--- src/rtl/pipe_ctrl.sv ---
// Pipeline hazard controller: RUN/STALL/FLUSH/MEMWAIT FSM with registered control decodes.
// Optional performance counters are built when PIPE_CTRL_PERF_EN is defined.
module pipe_ctrl #(
  parameter int unsigned FLUSH_CYCLES = 1,
  parameter int unsigned CNT_W        = 32
) (
  input  logic             clk,
  input  logic             rst,
  input  logic             branch_taken,
  input  logic             load_use,
  input  logic             imem_ready,
`ifdef PIPE_CTRL_PERF_EN
  input  logic             perf_clr,
  output logic [CNT_W-1:0] stall_cnt,
  output logic [CNT_W-1:0] flush_cnt,
`endif
  output logic             pc_en,
  output logic             if_id_stall,
  output logic             if_id_flush,
  output logic             id_ex_flush,
  output logic [1:0]       state
);

  typedef enum logic [1:0] {
    S_RUN     = 2'b00,
    S_STALL   = 2'b01,
    S_FLUSH   = 2'b10,
    S_MEMWAIT = 2'b11
  } state_t;

  localparam logic [2:0] FLUSH_LOAD = 3'(FLUSH_CYCLES - 1);

  if (FLUSH_CYCLES < 1 || FLUSH_CYCLES > 4 || CNT_W < 1) begin : g_param_check
    $error("pipe_ctrl: FLUSH_CYCLES must be 1..4 and CNT_W at least 1");
  end

  state_t     r_state;
  logic [2:0] r_cnt;
  logic       r_pc_en;
  logic       r_if_id_stall;
  logic       r_if_id_flush;
  logic       r_id_ex_flush;
  state_t     w_nxt;
  logic [2:0] w_cnt_nxt;

  // A redirect wins in every state and (re)arms the flush counter.
  always_comb begin
    w_nxt     = r_state;
    w_cnt_nxt = r_cnt;
    if (branch_taken) begin
      w_nxt     = S_FLUSH;
      w_cnt_nxt = FLUSH_LOAD;
    end else begin
      case (r_state)
        S_RUN: begin
          if (load_use)         w_nxt = S_STALL;
          else if (!imem_ready) w_nxt = S_MEMWAIT;
        end
        S_STALL:   w_nxt = S_RUN;
        S_MEMWAIT: if (imem_ready) w_nxt = S_RUN;
        S_FLUSH: begin
          if (r_cnt == 3'd0) w_nxt = imem_ready ? S_RUN : S_MEMWAIT;
          else               w_cnt_nxt = r_cnt - 3'd1;
        end
        default: w_nxt = S_RUN;
      endcase
    end
  end

  // Outputs are decoded from the next state so they land on the sampling edge.
  always_ff @(posedge clk or posedge rst) begin
    if (rst) begin
      r_state       <= S_RUN;
      r_cnt         <= 3'd0;
      r_pc_en       <= 1'b0;
      r_if_id_stall <= 1'b0;
      r_if_id_flush <= 1'b0;
      r_id_ex_flush <= 1'b0;
    end else begin
      r_state       <= w_nxt;
      r_cnt         <= w_cnt_nxt;
      r_pc_en       <= (w_nxt == S_RUN) || (w_nxt == S_FLUSH);
      r_if_id_stall <= (w_nxt == S_STALL);
      r_if_id_flush <= (w_nxt == S_FLUSH) || (w_nxt == S_MEMWAIT);
      r_id_ex_flush <= (w_nxt == S_STALL) || (w_nxt == S_FLUSH);
    end
  end

  assign pc_en       = r_pc_en;
  assign if_id_stall = r_if_id_stall;
  assign if_id_flush = r_if_id_flush;
  assign id_ex_flush = r_id_ex_flush;
  assign state       = r_state;

`ifdef PIPE_CTRL_PERF_EN
  logic [CNT_W-1:0] r_stall_cnt;
  logic [CNT_W-1:0] r_flush_cnt;
  logic             w_stall_evt;
  logic             w_flush_evt;

  assign w_stall_evt = (r_state == S_STALL) || (r_state == S_MEMWAIT);
  assign w_flush_evt = (w_nxt == S_FLUSH) && ((r_state != S_FLUSH) || branch_taken);

  // Saturating counters; a synchronous clear beats a same-cycle increment.
  always_ff @(posedge clk or posedge rst) begin
    if (rst) begin
      r_stall_cnt <= '0;
      r_flush_cnt <= '0;
    end else if (perf_clr) begin
      r_stall_cnt <= '0;
      r_flush_cnt <= '0;
    end else begin
      if (w_stall_evt && (r_stall_cnt != '1)) r_stall_cnt <= r_stall_cnt + CNT_W'(1);
      if (w_flush_evt && (r_flush_cnt != '1)) r_flush_cnt <= r_flush_cnt + CNT_W'(1);
    end
  end

  assign stall_cnt = r_stall_cnt;
  assign flush_cnt = r_flush_cnt;
`endif

endmodule

--- config.mk ---
export PLATFORM = ihp-sg13g2
export DESIGN_NAME = pipe_ctrl
export DESIGN_NICKNAME = d
export VERILOG_FILES = /design/src/rtl/pipe_ctrl.sv
export SDC_FILE = /design/constraint.sdc
export NUM_CORES = 1
export LEC_CHECK = 0
export ABC_AREA = 1
export BUFFER_PORTS_ARGS = -buffer_cell sg13g2_buf_2
export CAP_MARGIN = 0
export CORE_AREA = 18 18 81 84
export DETAILED_ROUTE_END_ITERATION = 7
export DIE_AREA = 0 0 99 102
export PLACE_DENSITY = 0.39
export SLEW_MARGIN = 10
export SYNTH_ARGS = -nofsm -noshare
export SYNTH_HDL_FRONTEND = slang
export SYNTH_SLANG_ARGS = --single-unit
--- constraint.sdc ---
create_clock -name clk -period 1.52 [get_ports clk]
set_input_delay 0.304 -clock clk [delete_from_list [all_inputs] [get_ports clk]]
set_output_delay 0.304 -clock clk [all_outputs]
set_load 0.01 [all_outputs]
==> impl_metrics.ini, run 1 <==
[detailed_routing]
post_drt_via_cell_ratio = 5.18
dr.first_iter.drc_count = 10
routedWlPerCell_um = 21.0
drt_first_pass_iters = 4
dr_total_vias = 285
drc = 0
antenna_left = 0
wirelength_um = 1160

[floorplan]
die_h_um = 102
ios = 11
die_w_um = 99
design.core.area_um2 = 4010
initial_core_util_pct = 17.1
nWellTaps = 0
num_rows = 17
die-area_um2 = 10100

[global_route]
grt_use_total_pct = 1.90
grt_first_pass_wirelength_um = 1880
grt_overflow = 0
grt_max_degree = 9
first_global_vias = 306
antenna_found_initial = 0

[sta]
rsz0062_at_grt = false
setup_tns_ns = 0
setup_violations = 0
fin_crit_sh_pct = 51.5
slew_viol_final = 0
drv_fanout = 0
hold_violations = 0
fin_skew_ns = 0.00112
worstMarginPinSlew_ns = 0.228
slew_headroom_pct = 90.9
fin_hold_ws_ns = 0.282
max_freq_mhz = 1280
final.min_clock_period_ns = 0.783

[worst_setup_path]
crit_chain = buf_2
cp_top_family = flip-flops
critPathSlowestCell = dfrbpq_1
cp.buffers_inverters = 1
path_max_fanout = 4
crit_arrival_ns = 0.48
cp-start-kind = register
critPathMaxStageDelay_ns = 0.22
cp_data_required_time_ns = 1.22
endpoint_kind = output pin
worstSetupPathType = register to output pin

[clock_network]
cts_htree_levels = 1
clock_tree.buffer_depth = 2
cts_buffers = 3
cts_tree = done
postCtsSetupBuffers = 0
cts.sinks = 8
hold_buffers = 0
ctsResizeCount = 0
root_buffer = buf_2
insertion_delay_ns = 0.15
cts.clk_slew.worst_paths_ns = 0.05

[placement]
dp_hpwl_um = 1000
place.gp.congestion = 0.477
placed_area_um2 = 771
port_buffers = 10
dp.cells = 52

[synthesis]
yosysUniqueCellTypes = 15
synth-seq-area-share_pct = 57.0
synth_area_um2 = 688
yosys_warnings = 1
synthCells = 43
postSynthRegisterBits = 8
syn_nets = 48
avgSynthCellArea_um2 = 16.0

[flow_run]
cap_violations = 0

[final_layout]
utilization_pct = 19.9
stdcell_area_um2 = 798
area_growth_pct = 16.1
diodes = 0
nNetsFinal = 62
layout_commonest_cell = buf_2
layout_common_cells = buf_2, nand2_1, dfrbpq_1
final_layout_size_suffix_gt1_share_pct = 40.0
finalNonFillerCells = 55
fillCellCount = 303

[worst_hold_path]
worstHoldPathType = register to register

[pwr]
power.density_nw_per_um2 = 513
ir_worst_vdd_mv = 2.35
leakagePower_nw = 200

[status]
outcome = complete, no violations
[cell usage after synthesis]
| master | count | area [um2] |
|---|---|---|
| dfrbpq_1 | 8 | 392 |
| nand2_1 | 8 | 58.1 |
| inv_1 | 5 | 27.2 |
| nand2_2 | 4 | 43.5 |
| nand3_1 | 3 | 27.2 |
| nor2_2 | 3 | 32.7 |
| a21oi_1 | 2 | 18.1 |
| inv_2 | 2 | 14.5 |
| nor2_1 | 2 | 14.5 |
| buf_1 | 1 | 7.26 |
| nand2b_1 | 1 | 9.07 |
| nand4_1 | 1 | 10.9 |
| nor3_1 | 1 | 9.07 |
| o21ai_1 | 1 | 9.07 |
| xnor2_1 | 1 | 14.5 |
[power breakdown]
| group | internal, W | switching [W] |
|---|---|---|
| logic | 0.0000138 | 0.0000191 |
| clock network | 0.0000391 | 0.0000454 |
| registers | 0.000288 | 0.00000329 |
| total | 0.000341 | 0.0000678 |
[metrics by stage]
step | setup slack (ns) | total power, W
6_report | 0.737 | 0.000409
3_5_place_dp | 0.721 | 0.000330
5_1_grt | 0.687 | 0.000426
4_1_cts | 0.727 | 0.000413
3_3_place_gp | 0.715 | 0.000330
2_1_floorplan | 0.843 | 0.000314
[cells by family after synthesis]
kind of cell / count (synthesis) / share of synthesized area, %
simple gates: 23 / 29.8
flops: 8 / 57.0
buf+inv: 8 / 7.12
compound gates: 3 / 3.96
xor+xnor: 1 / 2.11
[sequential cells by signal, summed over array words and instances, names as in the netlist]
signal,count
id_ex_flush,1
if_id_flush,1
if_id_stall,1
pc_en,1
r_cnt,3
state,1
[final timing paths]
kind	startpoint	end	slack (ns)	cells past startpoint
min	r_cnt[2]$_DFFE_PP0P_	r_cnt[2]$_DFFE_PP0P_	0.28	2
max reg2reg	r_cnt[0]$_DFFE_PP0P_	if_id_stall$_DFF_PP0_	0.80	5
min reg2reg	r_cnt[2]$_DFFE_PP0P_	r_cnt[2]$_DFFE_PP0P_	0.28	2
max	state[0]$_DFF_PP0_	state[0]	0.74	1
max in group asynchronous	rst	if_id_stall$_DFF_PP0_	0.95	2
min in group asynchronous	rst	id_ex_flush$_DFF_PP0_	0.54	2
[layer usage]
metal / global-route usage [%] / routed length, um
Metal2: 4.33 / 595
Metal5: 0 / 0
Metal3: 3.34 / 554
Metal4: 0 / 6
[layout make-up]
type | instances | area, um2 | area share (%)
Sequential cell | 8 | 392 | 49.1
Multi-Input combinational cell | 27 | 247 | 30.9
Timing Repair Buffer | 10 | 90.7 | 11.4
Inverter | 7 | 41.7 | 5.23
Clock buffer | 3 | 27.2 | 3.41
Power figures use the tool's default switching activity.
==> inputs of run 2 (changes only) <==
- ABC_AREA: 1 -> 0
- PLACE_DENSITY: 0.39 -> 0.37
- clock period: 1.52 -> 0.8 ns (I/O delays scaled with it)
==> run 2 against run 1 <==
- setup slack worse by 0.67 ns
- die area did not move
- register-to-register slack got worse by 0.72 ns
- clock skew is 0.00067 ns lower
- critical endpoint unchanged
- critical path type unchanged
- combinational power rose to 2.9 times the previous value
- flip-flop and latch count did not move
- largest power group unchanged
- synthesized cell count down 21%
- first-iteration DRC count is 30% higher
- clock power grew 85%
- cell count is 9.1% lower
- design area fell by 4.3%
- sequential share of layout area rose by 2.2 points
==> impl_metrics.ini, run 2 <==
[status]
outcome = complete, no violations

[floorplan]
initial_core_util_pct = 15.6
die_h_um = 102
die-area_um2 = 10100
num_rows = 17
die_w_um = 99
design.core.area_um2 = 4010
nWellTaps = 0
ios = 11

[final_layout]
final_layout_size_suffix_gt1_share_pct = 28.0
area_growth_pct = 22.4
nNetsFinal = 57
largest_reg_flops = 3
largest-register = r_cnt
stdcell_area_um2 = 764
diodes = 0
layout_commonest_cell = buf_2
layout_common_cells = buf_2, dfrbpq_1, inv_1, buf_1

[detailed_routing]
wirelength_um = 1170
dr_total_vias = 282
routedWlPerCell_um = 23.4
dr.first_iter.drc_count = 13
route.metal3.wl_um = 621
drc = 0
wl_metal4_um = 4
post_drt_via_cell_ratio = 5.64
drt_first_pass_iters = 4
antenna_left = 0
drt-metal2-wl_um = 545

[worst_setup_path]
startpoint = state[0]$_DFF_PP0_
cp_data_required_time_ns = 0.64
cp-start-kind = register
reg2reg_to = r_cnt[1]$_DFFE_PP0P_
crit_arrival_ns = 0.57
worstRegToRegCells = 3
endpoint_kind = output pin
r2r_setup_slack_ns = 0.08
path_max_fanout = 5
r2r_start = if_id_flush$_DFF_PP0_
worstSetupPathType = register to output pin
critPathCapture = state[0]

[pwr]
power.density_nw_per_um2 = 1080
ir_worst_vdd_mv = 1.57
leakagePower_nw = 204

[clock_network]
cts_htree_levels = 1
insertion_delay_ns = 0.15
cts.clk_slew.worst_paths_ns = 0.05
postCtsSetupBuffers = 0
cts_buffers = 3
cts_tree = done
clock_tree.buffer_depth = 2
cts.sinks = 8
ctsResizeCount = 0
root_buffer = buf_2
hold_buffers = 0

[synthesis]
synth-seq-area-share_pct = 62.8
yosys.area.top_type = dfrbpq_1
yosysMostFrequentCell = dfrbpq_1
yosysUniqueCellTypes = 16
synth_area_um2 = 624
synth_area_leaders = dfrbpq_1, nor3_1, o21ai_1
yosysTopAreaCellShare_pct = 62.8
syn_nets = 39
avgSynthCellArea_um2 = 18.4
synth_flop_cell = dfrbpq_1
postSynthRegisterBits = 8
yosys_warnings = 1
synthCells = 34
synthTopCellsByCount = dfrbpq_1, inv_1, nor2_1, nor3_1, o21ai_1

[sta]
hold_violations = 0
max_freq_mhz = 1370
slew_viol_final = 0
fin_ws_ns = 0.0714
drv_fanout = 0
setup_tns_ns = 0
slew_headroom_pct = 90.7
fin_crit_sh_pct = 91.1
rsz0062_at_grt = false
fin_skew_ns = 0.000451
final.min_clock_period_ns = 0.729
setup_violations = 0
worstMarginPinSlew_ns = 0.232

[global_route]
grt_overflow = 0
first_global_vias = 322
grt_max_degree = 9
top_usage_layer = Metal2
gr-usage-metal3_pct = 3.31
grtUsagemetal2_pct = 4.42
grt_use_total_pct = 1.91
antenna_found_initial = 0
metal4_usage_pct = 0
grt_first_pass_wirelength_um = 1890

[worst_hold_path]
worstHoldPathType = input port to register

[placement]
placed_area_um2 = 737
port_buffers = 10
place.gp.congestion = 0.472
dp_hpwl_um = 919
dp_slack_ns = 0.0717

[flow_run]
cap_violations = 0
==> run 2: cell type report <==
cell class | instances | area (um2)
multi-input combinational | 21 | 203
inverter | 4 | 21.8
sequential | 8 | 392
fill | 295 | 3250
clock buffer | 3 | 27.2
timing repair buffer | 14 | 120
==> run 2: per-layer routing <==
metal	up-vias	share of wire [%]
Metal2	126	47
Metal1	154	-
Metal5	-	0
Metal3	2	53
Metal4	0	0.34
==> run 2: worst max-delay path, stage by stage (launching register included) <==
cell	delay (ns)
dfrbpq_1	0.18
buf_1	0.12
buf_2	0.11
==> run 2: report_power, final <==
group | internal [W] | switching, W
logic | 0.0000431 | 0.0000510
clock network | 0.0000740 | 0.0000828
registers | 0.000567 | 0.00000971
==> run 2: how the worst min path moves through the flow <==
stage	depth (start not counted)	start	slack, ns	endpoint
after detailed placement	2	r_cnt[2]$_DFFE_PP0P_	0.30	r_cnt[2]$_DFFE_PP0P_
after global routing	2	imem_ready	0.15	if_id_flush$_DFF_PP0_
final	2	imem_ready	0.16	if_id_flush$_DFF_PP0_
after global placement	2	r_cnt[2]$_DFFE_PP0P_	0.30	r_cnt[2]$_DFFE_PP0P_
after CTS	2	imem_ready	0.15	if_id_flush$_DFF_PP0_
after floorplan	1	branch_taken	0.21	r_cnt[0]$_DFFE_PP0P_
==> run 2: cell families (layout without fill, tap and decap cells) <==
logic type             after synthesis  in the layout  share of synthesized area [%]
and+or+nand+nor                     14             14                           21.5
AOI/OAI and AO/OA                    7              7                           11.0
buffers and inverters                5             21                           4.65
DFF                                  8              8                           62.8
==> run 2: stage by stage <==
step	hold WS (ns)	instances	total power, W	utilization (%)
finish	0.156	50	0.000828	19.0
detailed placement	0.299	47	0.000682	18.4
CTS	0.152	50	0.000839	19.0
floorplan	0.213	34	0.000632	-
global placement	0.298	47	0.000682	18.4
global route	0.153	50	0.000867	19.0
==> inputs of run 3 (changes only) <==
- clock period: 0.8 -> 0.85 ns (I/O delays scaled with it)
==> run 3 against run 2 <==
- via count down 2.8%
- global-route usage rose by 0.063 points
- critical path type unchanged
- cell count is 2.0% lower
- die area unchanged
- wire length is 4.2% lower
==> impl_metrics.ini, run 3 (synthesized netlist as in run 2, its figures left out) <==
[final_layout]
layout_commonest_cell = buf_2
utilization_pct = 18.9
diodes = 0
final_layout_size_suffix_gt1_share_pct = 28.6
area_growth_pct = 21.2
fillCellCount = 296
largest_reg_flops = 3
finalNonFillerCells = 49
layout_common_cells = buf_2, dfrbpq_1, inv_1
largest-register = r_cnt
nNetsFinal = 56

[clock_network]
ctsResizeCount = 0
clock_tree.buffer_depth = 2
postCtsSetupBuffers = 0
insertion_delay_ns = 0.15
cts.clk_slew.worst_paths_ns = 0.04
cts_tree = done
cts_buffers = 3
cts_htree_levels = 1
hold_buffers = 0
cts.sinks = 8
root_buffer = buf_2

[sta]
drv_fanout = 0
final.min_clock_period_ns = 0.728
slew_viol_final = 0
worstMarginPinSlew_ns = 0.219
fin_skew_ns = 0.000937
fin_hold_ws_ns = 0.172
setup_tns_ns = 0
rsz0062_at_grt = false
hold_violations = 0
setup_violations = 0
fin_crit_sh_pct = 85.7
slew_headroom_pct = 91.3
max_freq_mhz = 1370

[worst_hold_path]
min_from = imem_ready
worstHoldPathType = input port to register

[global_route]
grtUsagemetal2_pct = 4.70
metal4_usage_pct = 0
antenna_found_initial = 0
grt_use_total_pct = 1.97
grt_max_degree = 9
top_usage_layer = Metal2
first_global_vias = 319
grt_overflow = 0
gr-usage-metal3_pct = 3.31
grt_first_pass_wirelength_um = 1960

[pwr]
ir_worst_vdd_mv = 2.62
switching_share_pct = 16.5
leakagePower_nw = 204
p_clk_share_pct = 18.3
switchingPower_w = 0.000128
p_seq_share_pct = 70.3
p_comb_share_pct = 11.4
power.density_nw_per_um2 = 1020
finalPower_w = 0.000772
p_int_w = 0.000644

[worst_setup_path]
worstSetupPathType = register to output pin
crit_arrival_ns = 0.56
path_max_fanout = 5
r2r_start = if_id_flush$_DFF_PP0_
endpoint_kind = output pin
cp_data_required_time_ns = 0.68
cp-start-kind = register
startpoint = state[0]$_DFF_PP0_

[floorplan]
design.core.area_um2 = 4010
nWellTaps = 0
die-area_um2 = 10100
die_h_um = 102
die_w_um = 99
num_rows = 17
initial_core_util_pct = 15.6
ios = 11

[placement]
port_buffers = 10
dp.cells = 46
dp_hpwl_um = 903
place.gp.congestion = 0.472

[detailed_routing]
drt_first_pass_iters = 2
dr_total_vias = 274
wirelength_um = 1120
routedWlPerCell_um = 22.9
drc = 0
post_drt_via_cell_ratio = 5.59
antenna_left = 0
dr.first_iter.drc_count = 19

[status]
outcome = complete, no violations

[flow_run]
cap_violations = 0
[run 3: cell types whose count changed in the layout (fill, tap and decap cells not counted)]
cell   change
buf_1      -1
[run 3: layout make-up]
type / instances / area [um2] / share of cell area, %
Clock buffer: 3 / 27.2 / 3.60
Inverter: 4 / 21.8 / 2.88
Multi-Input combinational cell: 21 / 203 / 26.9
Sequential cell: 8 / 392 / 51.8
Timing Repair Buffer: 13 / 112 / 14.9
[run 3: worst paths after layout]
kind	end	slack [ns]	cells after the start
worst max-delay path	state[0]	0.12	2
worst min-delay path	if_id_flush$_DFF_PP0_	0.17	2
worst max register to register	r_cnt[1]$_DFFE_PP0P_	0.14	3
worst min register to register	r_cnt[2]$_DFFE_PP0P_	0.32	2
max in group asynchronous	r_cnt[2]$_DFFE_PP0P_	0.43	2
min in group asynchronous	id_ex_flush$_DFF_PP0_	0.40	2
[run 3: power groups by stage]
stage | Combinational, W | Clock [W] | Sequential (W)
after floorplan | 0.0000384 | 0 | 0.000557
after global routing | 0.000104 | 0.000164 | 0.000545
after global placement | 0.0000926 | 0 | 0.000549
after CTS | 0.0000917 | 0.000148 | 0.000543
after detailed placement | 0.0000917 | 0 | 0.000549
final | 0.0000880 | 0.000141 | 0.000543
[run 3: worst max-delay path: stages, from the launching register on]
cell and delay [ns]:
dfrbpq_1 0.18, buf_1 0.12, buf_2 0.11
[run 3: per-stage QoR]
| step | setup slack, ns | cell area [um2] |
|---|---|---|
| finish | 0.122 | 757 |
| floorplan | 0.150 | 624 |
| global placement | 0.119 | 729 |
| CTS | 0.103 | 757 |
| global route | 0.0310 | 757 |
| detailed placement | 0.119 | 729 |
[run 3: layer usage]
layer | wire length (um) | vias to the layer above
Metal1 | - | 151
Metal3 | 607 | 0
Metal2 | 514 | 123
Metal5 | 0 | -
Metal4 | 0 | 0
